## src/rtl/elevador_pkg.sv

```systemverilog
// Shared types and constants for the four-floor elevator controller.
// The state encoding and floor width are referenced by every block.
package elevador_pkg;
  localparam int NUM_ANDARES = 4;
  localparam int ANDAR_W = 2;
  localparam int TEMP_W = 8;

  typedef enum logic [1:0] {
    PARADO   = 2'd0,
    SUBINDO  = 2'd1,
    DESCENDO = 2'd2,
    PORTA    = 2'd3
  } estado_t;

  function automatic logic [NUM_ANDARES-1:0] mascara_acima(
    input logic [ANDAR_W-1:0] a
  );
    logic [NUM_ANDARES-1:0] m;
    m = '0;
    for (int i = 0; i < NUM_ANDARES; i++)
      if (i > int'(a)) m[i] = 1'b1;
    return m;
  endfunction

  function automatic logic [NUM_ANDARES-1:0] mascara_abaixo(
    input logic [ANDAR_W-1:0] a
  );
    logic [NUM_ANDARES-1:0] m;
    m = '0;
    for (int i = 0; i < NUM_ANDARES; i++)
      if (i < int'(a)) m[i] = 1'b1;
    return m;
  endfunction
endpackage

```

## src/rtl/controle_elevador_temporizador.sv

```systemverilog
// Loadable down-counter shared by travel and door timing.
// It holds at zero until the next load.
module temporizador
  import elevador_pkg::*;
(
  input  logic              clk,
  input  logic              rst_n,
  input  logic              load,
  input  logic [TEMP_W-1:0] valor,
  output logic              zero
);
  logic [TEMP_W-1:0] contagem;

  assign zero = (contagem == '0);

  always_ff @(posedge clk or negedge rst_n) begin
    if (!rst_n)
      contagem <= '0;
    else if (load)
      contagem <= valor;
    else if (!zero)
      contagem <= contagem - TEMP_W'(1);
  end
endmodule

```

## src/rtl/controle_elevador.sv

```systemverilog
// Elevator controller: latches calls, travels floor by floor,
// holds the door open and keeps sweeping in the last direction.
module controle_elevador
  import elevador_pkg::*;
#(
  parameter int TEMPO_ANDAR = 8,
  parameter int TEMPO_PORTA = 4
) (
  input  logic                   clk,
  input  logic                   rst_n,
  input  logic [NUM_ANDARES-1:0] chamada,
  output logic [ANDAR_W-1:0]     andar,
  output logic                   subindo,
  output logic                   descendo,
  output logic                   porta_aberta,
  output logic [NUM_ANDARES-1:0] pendentes
);
  localparam logic [TEMP_W-1:0] RECARGA_ANDAR = TEMP_W'(TEMPO_ANDAR - 1);
  localparam logic [TEMP_W-1:0] RECARGA_PORTA = TEMP_W'(TEMPO_PORTA - 1);

  estado_t estado, estado_n;
  logic [ANDAR_W-1:0] andar_n, prox_acima, prox_abaixo;
  logic [NUM_ANDARES-1:0] req, pend_n;
  logic ultima_dir, dir_n;
  logic carga, expirou;
  logic [TEMP_W-1:0] valor_carga;
  logic acima, abaixo, aqui;

  assign req = pendentes | chamada;
  assign acima = |(req & mascara_acima(andar));
  assign abaixo = |(req & mascara_abaixo(andar));
  assign aqui = req[andar];
  assign prox_acima = andar + ANDAR_W'(1);
  assign prox_abaixo = andar - ANDAR_W'(1);

  temporizador u_temporizador (
    .clk   (clk),
    .rst_n (rst_n),
    .load  (carga),
    .valor (valor_carga),
    .zero  (expirou)
  );

  always_comb begin
    estado_n = estado;
    andar_n = andar;
    dir_n = ultima_dir;
    carga = 1'b0;
    valor_carga = RECARGA_ANDAR;
    unique case (estado)
      PARADO: begin
        if (aqui) begin
          estado_n = PORTA;
          carga = 1'b1;
          valor_carga = RECARGA_PORTA;
        end else if (acima && (ultima_dir || !abaixo)) begin
          estado_n = SUBINDO;
          dir_n = 1'b1;
          carga = 1'b1;
        end else if (abaixo) begin
          estado_n = DESCENDO;
          dir_n = 1'b0;
          carga = 1'b1;
        end
      end
      SUBINDO: begin
        if (expirou) begin
          andar_n = prox_acima;
          carga = 1'b1;
          if (req[prox_acima]) begin
            estado_n = PORTA;
            valor_carga = RECARGA_PORTA;
          end else if (~|(req & mascara_acima(prox_acima))) begin
            estado_n = PARADO;
            carga = 1'b0;
          end
        end
      end
      DESCENDO: begin
        if (expirou) begin
          andar_n = prox_abaixo;
          carga = 1'b1;
          if (req[prox_abaixo]) begin
            estado_n = PORTA;
            valor_carga = RECARGA_PORTA;
          end else if (~|(req & mascara_abaixo(prox_abaixo))) begin
            estado_n = PARADO;
            carga = 1'b0;
          end
        end
      end
      PORTA: begin
        if (chamada[andar]) begin
          carga = 1'b1;
          valor_carga = RECARGA_PORTA;
        end else if (expirou) begin
          if (ultima_dir ? acima : abaixo) begin
            estado_n = ultima_dir ? SUBINDO : DESCENDO;
            carga = 1'b1;
          end else if (ultima_dir ? abaixo : acima) begin
            estado_n = ultima_dir ? DESCENDO : SUBINDO;
            dir_n = !ultima_dir;
            carga = 1'b1;
          end else begin
            estado_n = PARADO;
          end
        end
      end
      default: estado_n = PARADO;
    endcase
    // the floor being served never stays latched
    pend_n = req;
    if (estado == PORTA || estado_n == PORTA)
      pend_n[andar_n] = 1'b0;
  end

  always_ff @(posedge clk or negedge rst_n) begin
    if (!rst_n) begin
      estado <= PARADO;
      andar <= '0;
      pendentes <= '0;
      ultima_dir <= 1'b1;
      subindo <= 1'b0;
      descendo <= 1'b0;
      porta_aberta <= 1'b0;
    end else begin
      estado <= estado_n;
      andar <= andar_n;
      pendentes <= pend_n;
      ultima_dir <= dir_n;
      subindo <= (estado_n == SUBINDO);
      descendo <= (estado_n == DESCENDO);
      porta_aberta <= (estado_n == PORTA);
    end
  end
endmodule

```

## config.mk

```make
export PLATFORM = asap7
export DESIGN_NAME = controle_elevador
export DESIGN_NICKNAME = d
export VERILOG_FILES = /design/src/rtl/elevador_pkg.sv /design/src/rtl/controle_elevador_temporizador.sv /design/src/rtl/controle_elevador.sv
export SDC_FILE = /design/constraint.sdc
export NUM_CORES = 1
export LEC_CHECK = 0
export BUFFER_PORTS_ARGS = -buffer_cell BUFx2_ASAP7_75t_R
export CAP_MARGIN = 20
export CORE_MARGIN = 0.5
export CORE_UTILIZATION = 32
export CORNER = TC
export CTS_CLUSTER_SIZE = 10
export DETAILED_ROUTE_END_ITERATION = 16
export GPL_TIMING_DRIVEN = 0
export SETUP_SLACK_MARGIN = 2.0
export SLEW_MARGIN = 25
export SYNTH_ARGS = -nofsm -noshare
export SYNTH_HDL_FRONTEND = slang
export SYNTH_SLANG_ARGS = --single-unit
export TNS_END_PERCENT = 5
```

## constraint.sdc

```tcl
# times in ps, capacitances in fF
create_clock -name clk -period 670 [get_ports clk]
set_clock_uncertainty 20 [all_clocks]
set_input_delay 67 -clock clk [delete_from_list [all_inputs] [get_ports clk]]
set_output_delay 67 -clock clk [all_outputs]
set_load 1 [all_outputs]
```

# ---- After elaboration in Yosys (flattened, before gate mapping)
# Index checks and enable logic that the tools add are counted.
# W data, S select, Z words.
dict set report word_totals {
  in_bits 6
  output_inout_bits 9
  word_cells 155
  regBits 20
}
dict set report classes {
  order_cmp 17
  n_mux 93
  n_bitwise 7
  reduce_logical 14
  n_eq_ne 13
  n_addsub 3
}
# operator n
set ops {}
lappend ops {{$mux W1} 57}
lappend ops {{$mux W2} 17}
lappend ops {{$pmux W8 S4} 1}
lappend ops {{$mux W3} 6}
lappend ops {{$mux W8} 2}
lappend ops {{$reduce_or A4 Y1} 4}
lappend ops {{$and A4 B4 Y4} 3}
lappend ops {{$lt A2 B3 Y1 const B} 4}
lappend ops {{$ne A2 B2 Y1 const B} 5}
lappend ops {{$and A4 B3 Y4} 2}
lappend ops {{$bmux W1 S2} 4}
lappend ops {{$eq A2 B2 Y1 const B} 4}
lappend ops {{$gt A2 B2 Y1 const A} 4}
lappend ops {{$logic_not A8 Y1} 1}
lappend ops {{$lt A1 B2 Y1 const A} 4}
lappend ops {{$pmux W2 S4} 1}
lappend ops {{$sub A8 B1 Y8 const B} 1}
lappend ops {{$reduce_and A7 Y1} 1}
lappend ops {{$eq A2 B1 Y1 const B} 2}
lappend ops {{$gt A1 B2 Y1 const A} 2}
lappend ops {{$lt A2 B2 Y1 const A} 2}
lappend ops {{$mux W4} 1}
lappend ops {{$not A4 Y4} 1}
lappend ops {{$or A4 B4 Y4} 1}
lappend ops {{other kinds (14)} 17}

# ---- Logic depth before layout (Yosys ltp)
# Gate-level depths: netlist (run 1).
dict set report depth {
  ltp_word 15
  ltp_mapped 9
  depth_no_buf 8
}

# ---- By module
# From an unflattened synthesis (run 1), not the netlist that was laid out.
dict set report hier_totals {
  cells_unflattened 196
  hier_area_um2 24.830
}
# module seq_area_each_um2 instances cells_each area_each_um2
set modules_own_cells {}
lappend modules_own_cells {controle_elevador 4.549 1 149 17.831}
lappend modules_own_cells {temporizador 3.033 1 47 6.998}

# ---- Worst setup path after synthesis (run 1)
# Ideal clock, no wire load.
dict set report synth_path {
  path_type {register to register}
  from {reg u_temporizador.contagem[0]}
  to {reg pendentes[3]}
  t_arrival_ps 290.2
  slack_ps 341.1
  t_required_ps 631.2
  path_stages_with_launch 9
  n_path_buf 1
  synth_period_minus_slack_ps 328.9
  setup_ps 18.8
  path_cell_list {DFFASRHQNx1 > AND3x1 > AND4x1 > BUFx6f > OA21x2 > XNOR2x2 > NAND2x1 > OA22x2 > OA21x2}
}
dict set report synth_via {
  elab_chain_len 10
  word_cells_on_any_way 19
  classes_between {order compare: 2; eq/ne: 1; mux: 11; bitwise: 2; reduce/logical: 3}
}
# item line
set synth_lines {}
lappend synth_lines {{from (decl)} controle_elevador_temporizador.sv:12} ;# logic [TEMP_W-1:0] contagem;
lappend synth_lines {{from (signal assigned)} controle_elevador_temporizador.sv:20} ;# contagem <= valor;
lappend synth_lines {{from (signal assigned)} controle_elevador_temporizador.sv:22} ;# contagem <= contagem - TEMP_W'(1);
lappend synth_lines {{$logic_not A8 Y1 (*)} controle_elevador_temporizador.sv:14} ;# assign zero = (contagem == '0);
lappend synth_lines {{$mux W2, on equally long branches} {controle_elevador.sv:80, controle_elevador.sv:67}}
lappend synth_lines {{$pmux W2 S2 (*)} controle_elevador.sv:50} ;# unique case (estado)
lappend synth_lines {{via andar_n[1]} controle_elevador.sv:22} ;# logic [ANDAR_W-1:0] andar_n, prox_acima, prox_abaixo;
lappend synth_lines {{$lt A2 B3 Y1 (not written as such) / $ge A2 B1 Y1 (equally long branches)} controle_elevador.sv:114} ;# pend_n[andar_n] = 1'b0;
lappend synth_lines {{$logic_and A1 B1 Y1 (not written as such)} controle_elevador.sv:114}
lappend synth_lines {{$mux W1 (not written as such)} controle_elevador.sv:114}
lappend synth_lines {{$demux W1 S2 (*)} controle_elevador.sv:114}
lappend synth_lines {{$not A4 Y4 (no source line) (*)} n/a}
lappend synth_lines {{$and A4 B4 Y4 (no source line) (*)} n/a}
lappend synth_lines {{$mux W4 (*)} controle_elevador.sv:113} ;# if (estado == PORTA || estado_n == PORTA)
lappend synth_lines {{via pend_n[3]} controle_elevador.sv:23} ;# logic [NUM_ANDARES-1:0] req, pend_n;
lappend synth_lines {{to (signal assigned)} controle_elevador.sv:129} ;# pendentes <= pend_n;
lappend synth_lines {{to (decl)} controle_elevador.sv:16} ;# output logic [NUM_ANDARES-1:0] pendentes
# The timed path passes the listed nets; every way through them passes the cells marked *.
# A chain may end at the register's enable or synchronous reset.

# ---- Worst setup path in the final report (run 1)
# Ends and elaborated chain as after synthesis.

==> results of run 1 <==
[worst max path at each step]
stage / startpoint / to / slack, ps / cells past startpoint
floorplan: u_temporizador.contagem[0] / pendentes[3] / 341 / 8
global placement: chamada[1] / pendentes[1] / 315 / 9
detailed placement: chamada[2] / u_temporizador.contagem[2] / 315 / 8
CTS: u_temporizador.contagem[0] / pendentes[3] / 314 / 8
global route: u_temporizador.contagem[0] / pendentes[3] / 302 / 8
finish: u_temporizador.contagem[0] / pendentes[3] / 313 / 8
[cell usage after synthesis (all sizes together)]
master and instances:
NAND2 11, OA211 8, OR4 3, OR3 5, TIEHI 1, AO221 3
AND3 13, BUF 7, NOR2 7, AND4 8, OA31 1, OR2 6
INV 21, XNOR2 5, OAI21 3, NAND3 2, AND2 17, AOI221 2
OA21 19, OAI22 1, DFFASRHQN 20, OA22 1, AOI21 1, AO32 2
AO21 14
[through the flow]
step,instances,total power [mW],area [um2],utilization,setup WS (ps)
final,280,0.2520,27.22,0.3861,312.6
after global placement,276,0.2321,26.83,0.3805,315.4
after detailed placement,276,0.2328,26.83,0.3805,315.2
after floorplan,200,0.2089,24.00,-,341.1
after global routing,280,0.2628,27.22,0.3861,302.5
after CTS,280,0.2531,27.22,0.3861,313.9
[power by group through the flow]
| stage | logic (mW) | clock network (mW) | registers (mW) |
|---|---|---|---|
| after floorplan | 0.146 | 0 | 0.0631 |
| after global placement | 0.167 | 0 | 0.0649 |
| after detailed placement | 0.168 | 0 | 0.0650 |
| after CTS | 0.169 | 0.0208 | 0.0638 |
| after global routing | 0.177 | 0.0216 | 0.0645 |
| final | 0.168 | 0.0204 | 0.0636 |
[kinds of logic after synthesis]
logic type	after synthesis	synth area share
xor gates and xnor gates	5	0.03461
other	1	0.001888
buffers and inverters	28	0.07992
AOI/OAI and AO/OA	55	0.2662
and+or+nand+nor	72	0.2901
DFF	20	0.3272
[routing by layer]
| metal | vias up | track usage | part of all wire |
|---|---|---|---|
| M7 | - | 0 | 0 |
| M6 | 0 | 0 | 0 |
| M5 | 0 | 0.006705 | 0.0090 |
| M4 | 7 | 0.02119 | 0.061 |
| M3 | 60 | 0.1353 | 0.51 |
| M2 | 969 | 0.1509 | 0.42 |
| M1 | 689 | - | - |
[critical path: stages (launching register included)]
cell and delay (ps):
DFFASRHQNx1 85, AND3x1 38, AND4x1 37, BUFx6f 23, OA21x2 24, XNOR2x2 46
NAND2x1 23, OA22x2 25, OA21x2 21
[area by class of cell]
type / instances / area [um2]
plain buffers: 7 / 0.8311
clock buffers: 4 / 0.3937
fillers: 363 / 43.29
inverters: 21 / 1.021
multi-input cells: 132 / 13.69
flip-flops and latches: 20 / 7.582
well taps: 62 / 1.808
tie cells: 20 / 0.8748
repair buffers: 14 / 1.021
[sequential cells by signal, indices dropped and copies added, names as in the netlist]
name and flops:
estado 2, andar 2, descendo 1, u_temporizador.contagem 8
porta_aberta 1, subindo 1, ultima_dir 1, pendentes 4
==> results.toml, run 1 <==
[status]
status = "complete, no violations"

[sta]
tightest_slew_ps = 95.05
timing.final.crit_share = 0.5334
setup_viol_count_final = 0
maxSlewViolCount = 0
max_freq_mhz = 2798
whs_ps = 5.496
fin_setup_tns_ps = 0
period_minus_slack_ps = 357.4
hold_viol = 0
slew_headroom = 0.7030
rsz0062_at_grt = "no"

[cts]
htree_num_levels = 1
clock_latency_ps = 48
clk_pin_slew_ps = 32
ctsHoldBuffers = 0
cts_buffers = 3
root_buffer = "BUFx2"
cts_sinks = 20
ctsLongestPathBuffers = 2
cts_setup_buffers = 0
ctsResizeCount = 0
cts_tree = "built"

[drt]
wl_m3_um = 224
firstDrtPassIters = 2
wire_per_inst_um = 1.579
routedLengthm2_um = 185
viasPerCell = 6.161
dr_total_vias = 1725
wl_um = 442
m4_length_um = 27
ant_nets = 0
drtIter0Drc = 10
route.detailed.drc = 0

[die]
start_util = 0.3286
coreArea_um2 = 70.51
rows = 31
io_pins = 15
fp.dieH_um = 9.508
dieArea_um2 = 90.40
die-width_um = 9.508

[place]
dp.final_hpwl_um = 349.4
place.gp.congestion = 0.5193
numPortBuffers = 14

[grt]
first_global_vias = 1692
grt_overflow = 0
grt_use_total = 0.06494
grt_max_degree = 21
grt_pass1_wl_um = 751

[yosys]
ys.warnings.count = 1
synth_top_area_share = 0.3272
avgSynthCellArea_um2 = 0.1280
synth_seq_cells = 20
synth.distinct_cells = 31
synthCells = 181
seq_area_frac_synth = 0.3272
netlist_top_cells_area = "DFFASRHQNx1, OA21x2, AND2x2, AO21x1, AND3x1"
netlist_area_um2 = 23.17
yosysTopAreaCell = "DFFASRHQNx1"

[power]
switching_share = 0.4208
sequentialPowerShare = 0.253
ir_drop_v = 0.001528
p_int_mw = 0.1459
p_sw_mw = 0.1060
combPwrFrac = 0.666
p_leak_nw = 20.46
pwr-share-clk = 0.081
power.density_mw_per_mm2 = 9256

[critical_path]
required_ps = 683
r2r_start = "u_temporizador.contagem[0]"
r2r_slack_ps = 313
startpoint_type = "flip-flop"
critPathMaxFanout = 10
rr_worst_depth = 8
r2r_end = "pendentes[3]"
cp.arrival_ps = 371
crit_path_end_kind = "flip-flop"
crit_type = "flip-flop to flip-flop"

[layout]
drive_gt1_frac = 0.4128
insertedDiodeCount = 0
nets = 225
area_delta_synth_final_pct = 17.49
final_cell_mix = "DFFASRHQNx1, TIEHIx1, OA21x2"

[worst_hold_path]
hp-class = "primary input to async pin"

[flow_run]
max_cap_viol_count = 0
No activity file was read; power rests on OpenSTA's default activity.
==> inputs of run 2 (changes only) <==
==> constraint.sdc (replaced) <==
# times in ps, capacitances in fF
create_clock -name clk -period 370 [get_ports clk]
set_clock_uncertainty 20 [all_clocks]
set_input_delay 37 -clock clk [delete_from_list [all_inputs] [get_ports clk]]
set_output_delay 37 -clock clk [all_outputs]
set_load 1 [all_outputs]
==> run 2 against run 1 <==
Net effect:
- global-route usage barely moved
- worst hold slack worse by 0.99 ps
- fmax hardly changed
- highest routed layer unchanged
==> results.toml, run 2 (same netlist as run 1, synthesis figures left out) <==
[status]
status = "complete, no violations"

[cts]
cts_buffers = 3
cts_sinks = 20
clock_latency_ps = 48
ctsResizeCount = 0
ctsLongestPathBuffers = 2
htree_num_levels = 1
root_buffer = "BUFx2"
cts_tree = "built"
clk_pin_slew_ps = 36

[die]
start_util = 0.3286
dieArea_um2 = 90.40
coreArea_um2 = 70.51
fp.dieH_um = 9.508
io_pins = 15
rows = 31
die-width_um = 9.508

[drt]
dr_total_vias = 1739
drtIter0Drc = 25
viasPerCell = 6.102
ant_nets = 0
wl_um = 444
firstDrtPassIters = 3
route.detailed.drc = 0
wl_m3_um = 226
m4_length_um = 26
wire_per_inst_um = 1.558
routedLengthm2_um = 186
top_layer = "M5"

[critical_path]
startpoint_type = "flip-flop"
crit_path_end_kind = "flip-flop"
required_ps = 383
cp.arrival_ps = 371
critPathMaxFanout = 10
crit_type = "flip-flop to flip-flop"
rr_worst_depth = 8

[layout]
top_regs = "u_temporizador.contagem x8, pendentes x4"
multiInputGateArea_um2 = 13.69
seq_area_um2 = 7.582
drive_gt1_frac = 0.4260
area_delta_synth_final_pct = 19.07
nFillCells = 365
final_common_cell = "BUFx2"
final_cell_mix = "BUFx2, DFFASRHQNx1, TIEHIx1"
regMostFlops = "u_temporizador.contagem"
nets = 230
insertedDiodeCount = 0
largest_reg_flops = 8

[grt]
grt_max_degree = 20
grt_use_total = 0.06535
grt_overflow = 0
grt_pass1_wl_um = 756
first_global_vias = 1716

[sta]
rsz0062_at_grt = "no"
period_minus_slack_ps = 357.5
max_freq_mhz = 2797
timing.final.crit_share = 0.9661
hold_viol = 0
maxSlewViolCount = 0
slew_headroom = 0.7233
tightest_slew_ps = 88.53
setup_viol_count_final = 0
fin_setup_tns_ps = 0

[place]
dp.final_hpwl_um = 349.4
place.gp.congestion = 0.5193
numPortBuffers = 14

[power]
power.density_mw_per_mm2 = 16570
ir_drop_v = 0.002760
power_mw = 0.4571
p_leak_nw = 20.80

[flow_run]
max_cap_viol_count = 0

[worst_hold_path]
hp-class = "primary input to flip-flop"
whs_path_depth = 3
[run 2: final cells by class]
type                    instances  area share
clock buffers                   4     0.01427
multi-input cells             132      0.4963
plain buffers                   7     0.03013
well taps                      62     0.06554
flip-flops and latches         20      0.2748
tie cells                      20     0.03171
inverters                      21     0.03700
repair buffers                 19     0.05021
[run 2: metal layers]
metal	vias up	track usage
M5	0	0.006705
M6	0	0
M7	-	0
M2	968	0.1521
M3	63	0.1360
M4	9	0.02119
M1	699	-
[run 2: critical path, cell delays in order, from the launching register on]
cell         delay (ps)
DFFASRHQNx1          85
AND3x1               38
AND4x1               37
BUFx6f               23
OA21x2               24
XNOR2x2              46
NAND2x1              23
OA22x2               25
OA21x2               21
[run 2: per-stage QoR]
stage | hold WS, ps | cells | area [um2] | setup slack [ps] | utilization
6_report | 4.504 | 285 | 27.59 | 12.54 | 0.3912
5_1_grt | 3.782 | 285 | 27.59 | 2.450 | 0.3912
4_1_cts | 4.906 | 285 | 27.59 | 13.90 | 0.3912
3_5_place_dp | 32.73 | 276 | 26.83 | 20.59 | 0.3805
3_3_place_gp | 33.69 | 276 | 26.83 | 20.18 | 0.3805
2_1_floorplan | -9.668 | 200 | 24.00 | 41.06 | -
[run 2: worst paths after layout]
| kind | from | end | slack [ps] |
|---|---|---|---|
| worst min register to register | u_temporizador.contagem[7] | u_temporizador.contagem[7] | 55 |
| worst min-delay path | chamada[3] | pendentes[3] | 5 |
| min in group asynchronous | rst_n | ultima_dir | 15 |
| worst max register to register | u_temporizador.contagem[0] | pendentes[3] | 13 |
| max in group asynchronous | rst_n | descendo | 266 |
| worst max-delay path | u_temporizador.contagem[0] | pendentes[3] | 13 |
[run 2: what timing repair did]
action | 4_1_cts | 5_1_grt
setup buffers | 0 | 0
endpoints found under the setup margin | 0 | 0
endpoints found under the hold margin | 20 | 0
hold buffers | 5 | 0
[run 2: power breakdown]
| group | internal (mW) | total (mW) | switching (mW) |
|---|---|---|---|
| Combinational | 0.155 | 0.305 | 0.150 |
| Sequential | 0.0922 | 0.115 | 0.0231 |
| Clock | 0.0174 | 0.0369 | 0.0195 |
| Total | 0.265 | 0.457 | 0.192 |
==> inputs of run 3 (changes only) <==
--- a/config.mk
+++ b/config.mk
@@ -8,11 +8,13 @@
 export BUFFER_PORTS_ARGS = -buffer_cell BUFx2_ASAP7_75t_R
 export CAP_MARGIN = 20
 export CORE_MARGIN = 0.5
-export CORE_UTILIZATION = 32
+export CORE_UTILIZATION = 60
 export CORNER = TC
+export CTS_BUF_LIST = BUFx16f_ASAP7_75t_R
 export CTS_CLUSTER_SIZE = 10
 export DETAILED_ROUTE_END_ITERATION = 16
 export GPL_TIMING_DRIVEN = 0
+export PLACE_DENSITY = 0.83
 export SETUP_SLACK_MARGIN = 2.0
 export SLEW_MARGIN = 25
 export SYNTH_ARGS = -nofsm -noshare
==> run 3 against run 2 <==
Net effect:
- clock power is 130% higher
- fmax grew 1.5%
- routed wire length is 1.8% higher
- critical path depth is the same
- largest cell class unchanged
- first-iteration DRC count is 44% higher
- register-to-register slack gained 5 ps
==> results.toml, run 3 (same netlist as run 1, synthesis figures left out) <==
[drt]
route.detailed.drc = 0
routedLengthm2_um = 151
firstDrtPassIters = 2
drtIter0Drc = 36
m4_length_um = 37
viasPerCell = 6.977
dr_total_vias = 1835
wire_per_inst_um = 1.719
wl_um = 452
ant_nets = 0
wl_m3_um = 257

[die]
io_pins = 15
coreArea_um2 = 36.57
start_util = 0.6336
rows = 22
die-width_um = 7.213
fp.dieH_um = 7.213
dieArea_um2 = 52.03

[cts]
clk_pin_slew_ps = 10
cts_setup_buffers = 0
clock_latency_ps = 36
root_buffer = "BUFx16f"
htree_num_levels = 1
cts_buffers = 3
ctsLongestPathBuffers = 2
cts_tree = "built"
cts_sinks = 20

[layout]
insertedDiodeCount = 0
final_cell_mix = "DFFASRHQNx1, TIEHIx1, OA21x2"
final-instance-count-excl-fill = 263
drive_gt1_frac = 0.4155
seq_area_um2 = 7.582
regMostFlops = "u_temporizador.contagem"
multiInputGateArea_um2 = 13.69
nFillCells = 186
largest_reg_flops = 8
area_delta_synth_final_pct = 18.31
top_regs = "u_temporizador.contagem x8, pendentes x4"
fin_area_um2 = 27.41
nets = 226

[sta]
fin_setup_tns_ps = 0
maxSlewViolCount = 0
rsz0062_at_grt = "no"
timing.final.crit_share = 0.9518
hold_viol = 0
whs_ps = 7.469
period_minus_slack_ps = 352.2
max_freq_mhz = 2840
slew_headroom = 0.7203
tightest_slew_ps = 89.51
setup_viol_count_final = 0

[critical_path]
required_ps = 369
crit_path_end_kind = "flip-flop"
crit_path_top_delay_cell = "DFFASRHQNx1"
path_common_cell = "OA21x2"
crit_type = "flip-flop to flip-flop"
critPathMaxFanout = 10
startpoint_type = "flip-flop"
cpPeakStageDelay_ps = 77
crit_chain = "AND3x1 > AND4x1 > BUFx6f > OA21x2 > XNOR2x2 > NAND2x1 > OA22x2 > OA21x2"
cp.arrival_ps = 351

[grt]
first_global_vias = 1743
grt_overflow = 0
grt_pass1_wl_um = 757
grt_use_total = 0.1180
grt_max_degree = 21

[power]
pwr-share-clk = 0.163
power.density_mw_per_mm2 = 18550
combPwrFrac = 0.607
p_leak_nw = 21.69
ir_drop_v = 0.007439
sequentialPowerShare = 0.229
switching_share = 0.3995
p_sw_mw = 0.2031
power_mw = 0.5085
p_int_mw = 0.3054

[flow_run]
max_cap_viol_count = 0

[place]
place.gp.congestion = 0.5699
postPlaceCellArea_um2 = 26.30
place_inst = 258
dp.final_hpwl_um = 345.3
numPortBuffers = 14

[worst_hold_path]
hp-class = "primary input to async pin"

[status]
status = "complete, no violations"
run 3: cell types whose count changed in the layout (fill, tap and decap cells not counted):
| cell | before | now |
|---|---|---|
| BUFx8 | 1 | 0 |
| BUFx2 | 23 | 16 |
| BUFx16f | 0 | 3 |
| INVx3 | 2 | 3 |
run 3: per-stage QoR:
stage	utilization	setup WS (ps)
2_1_floorplan	-	41.06
3_3_place_gp	0.7193	26.51
3_5_place_dp	0.7193	23.63
4_1_cts	0.7496	19.96
5_1_grt	0.7496	9.408
6_report	0.7496	17.84
run 3: repair_timing:
| action | in CTS | in global routing |
|---|---|---|
| resized for setup | 0 | 0 |
| endpoints found under the setup margin | 0 | 0 |
| hold endpoints to repair | 19 | 0 |
| hold buffers | 1 | 0 |
run 3: per-layer routing:
| layer | share of wire | global-route usage | vias up |
|---|---|---|---|
| M7 | 0 | 0 | - |
| M6 | 0 | 0 | 0 |
| M5 | 0.011 | 0.01673 | 0 |
| M4 | 0.082 | 0.02736 | 14 |
| M3 | 0.57 | 0.2730 | 123 |
| M2 | 0.33 | 0.2508 | 1007 |
| M1 | - | - | 691 |
run 3: final cells by class:
class / instances / share of cell area
Multi-Input combinational cell: 132 / 0.4995
Sequential cell: 20 / 0.2766
Tap cell: 44 / 0.04681
Timing Repair Buffer: 15 / 0.03989
Inverter: 21 / 0.03723
Clock buffer: 3 / 0.03511
Tie cell: 20 / 0.03191
Buffer: 7 / 0.03032
Clock inverter: 1 / 0.002660
run 3: power groups by stage:
stage	logic [mW]	clock network (mW)	registers [mW]
detailed placement	0.304	0	0.118
CTS	0.306	0.0829	0.117
global placement	0.299	0	0.117
global route	0.320	0.0850	0.119
floorplan	0.264	0	0.114
finish	0.309	0.0831	0.117
run 3: final timing paths:
path	startpoint	end	slack, ps	cells after the start
hold / removal	rst_n	u_temporizador.contagem[7]	7	2
hold reg to reg	u_temporizador.contagem[5]	u_temporizador.contagem[5]	57	2
max in group asynchronous	rst_n	ultima_dir	279	2
min in group clk	chamada[3]	pendentes[3]	25	3
setup reg to reg	u_temporizador.contagem[0]	pendentes[3]	18	8
setup / recovery	u_temporizador.contagem[0]	pendentes[3]	18	8
run 3: worst max-delay path, delay by kind of cell, from the launching register on:
family          cells  cell delay (ps)
compound gates      3               70
xor+xnor            1               46
buf+inv             1               23
flops               1               77
simple gates        3               97
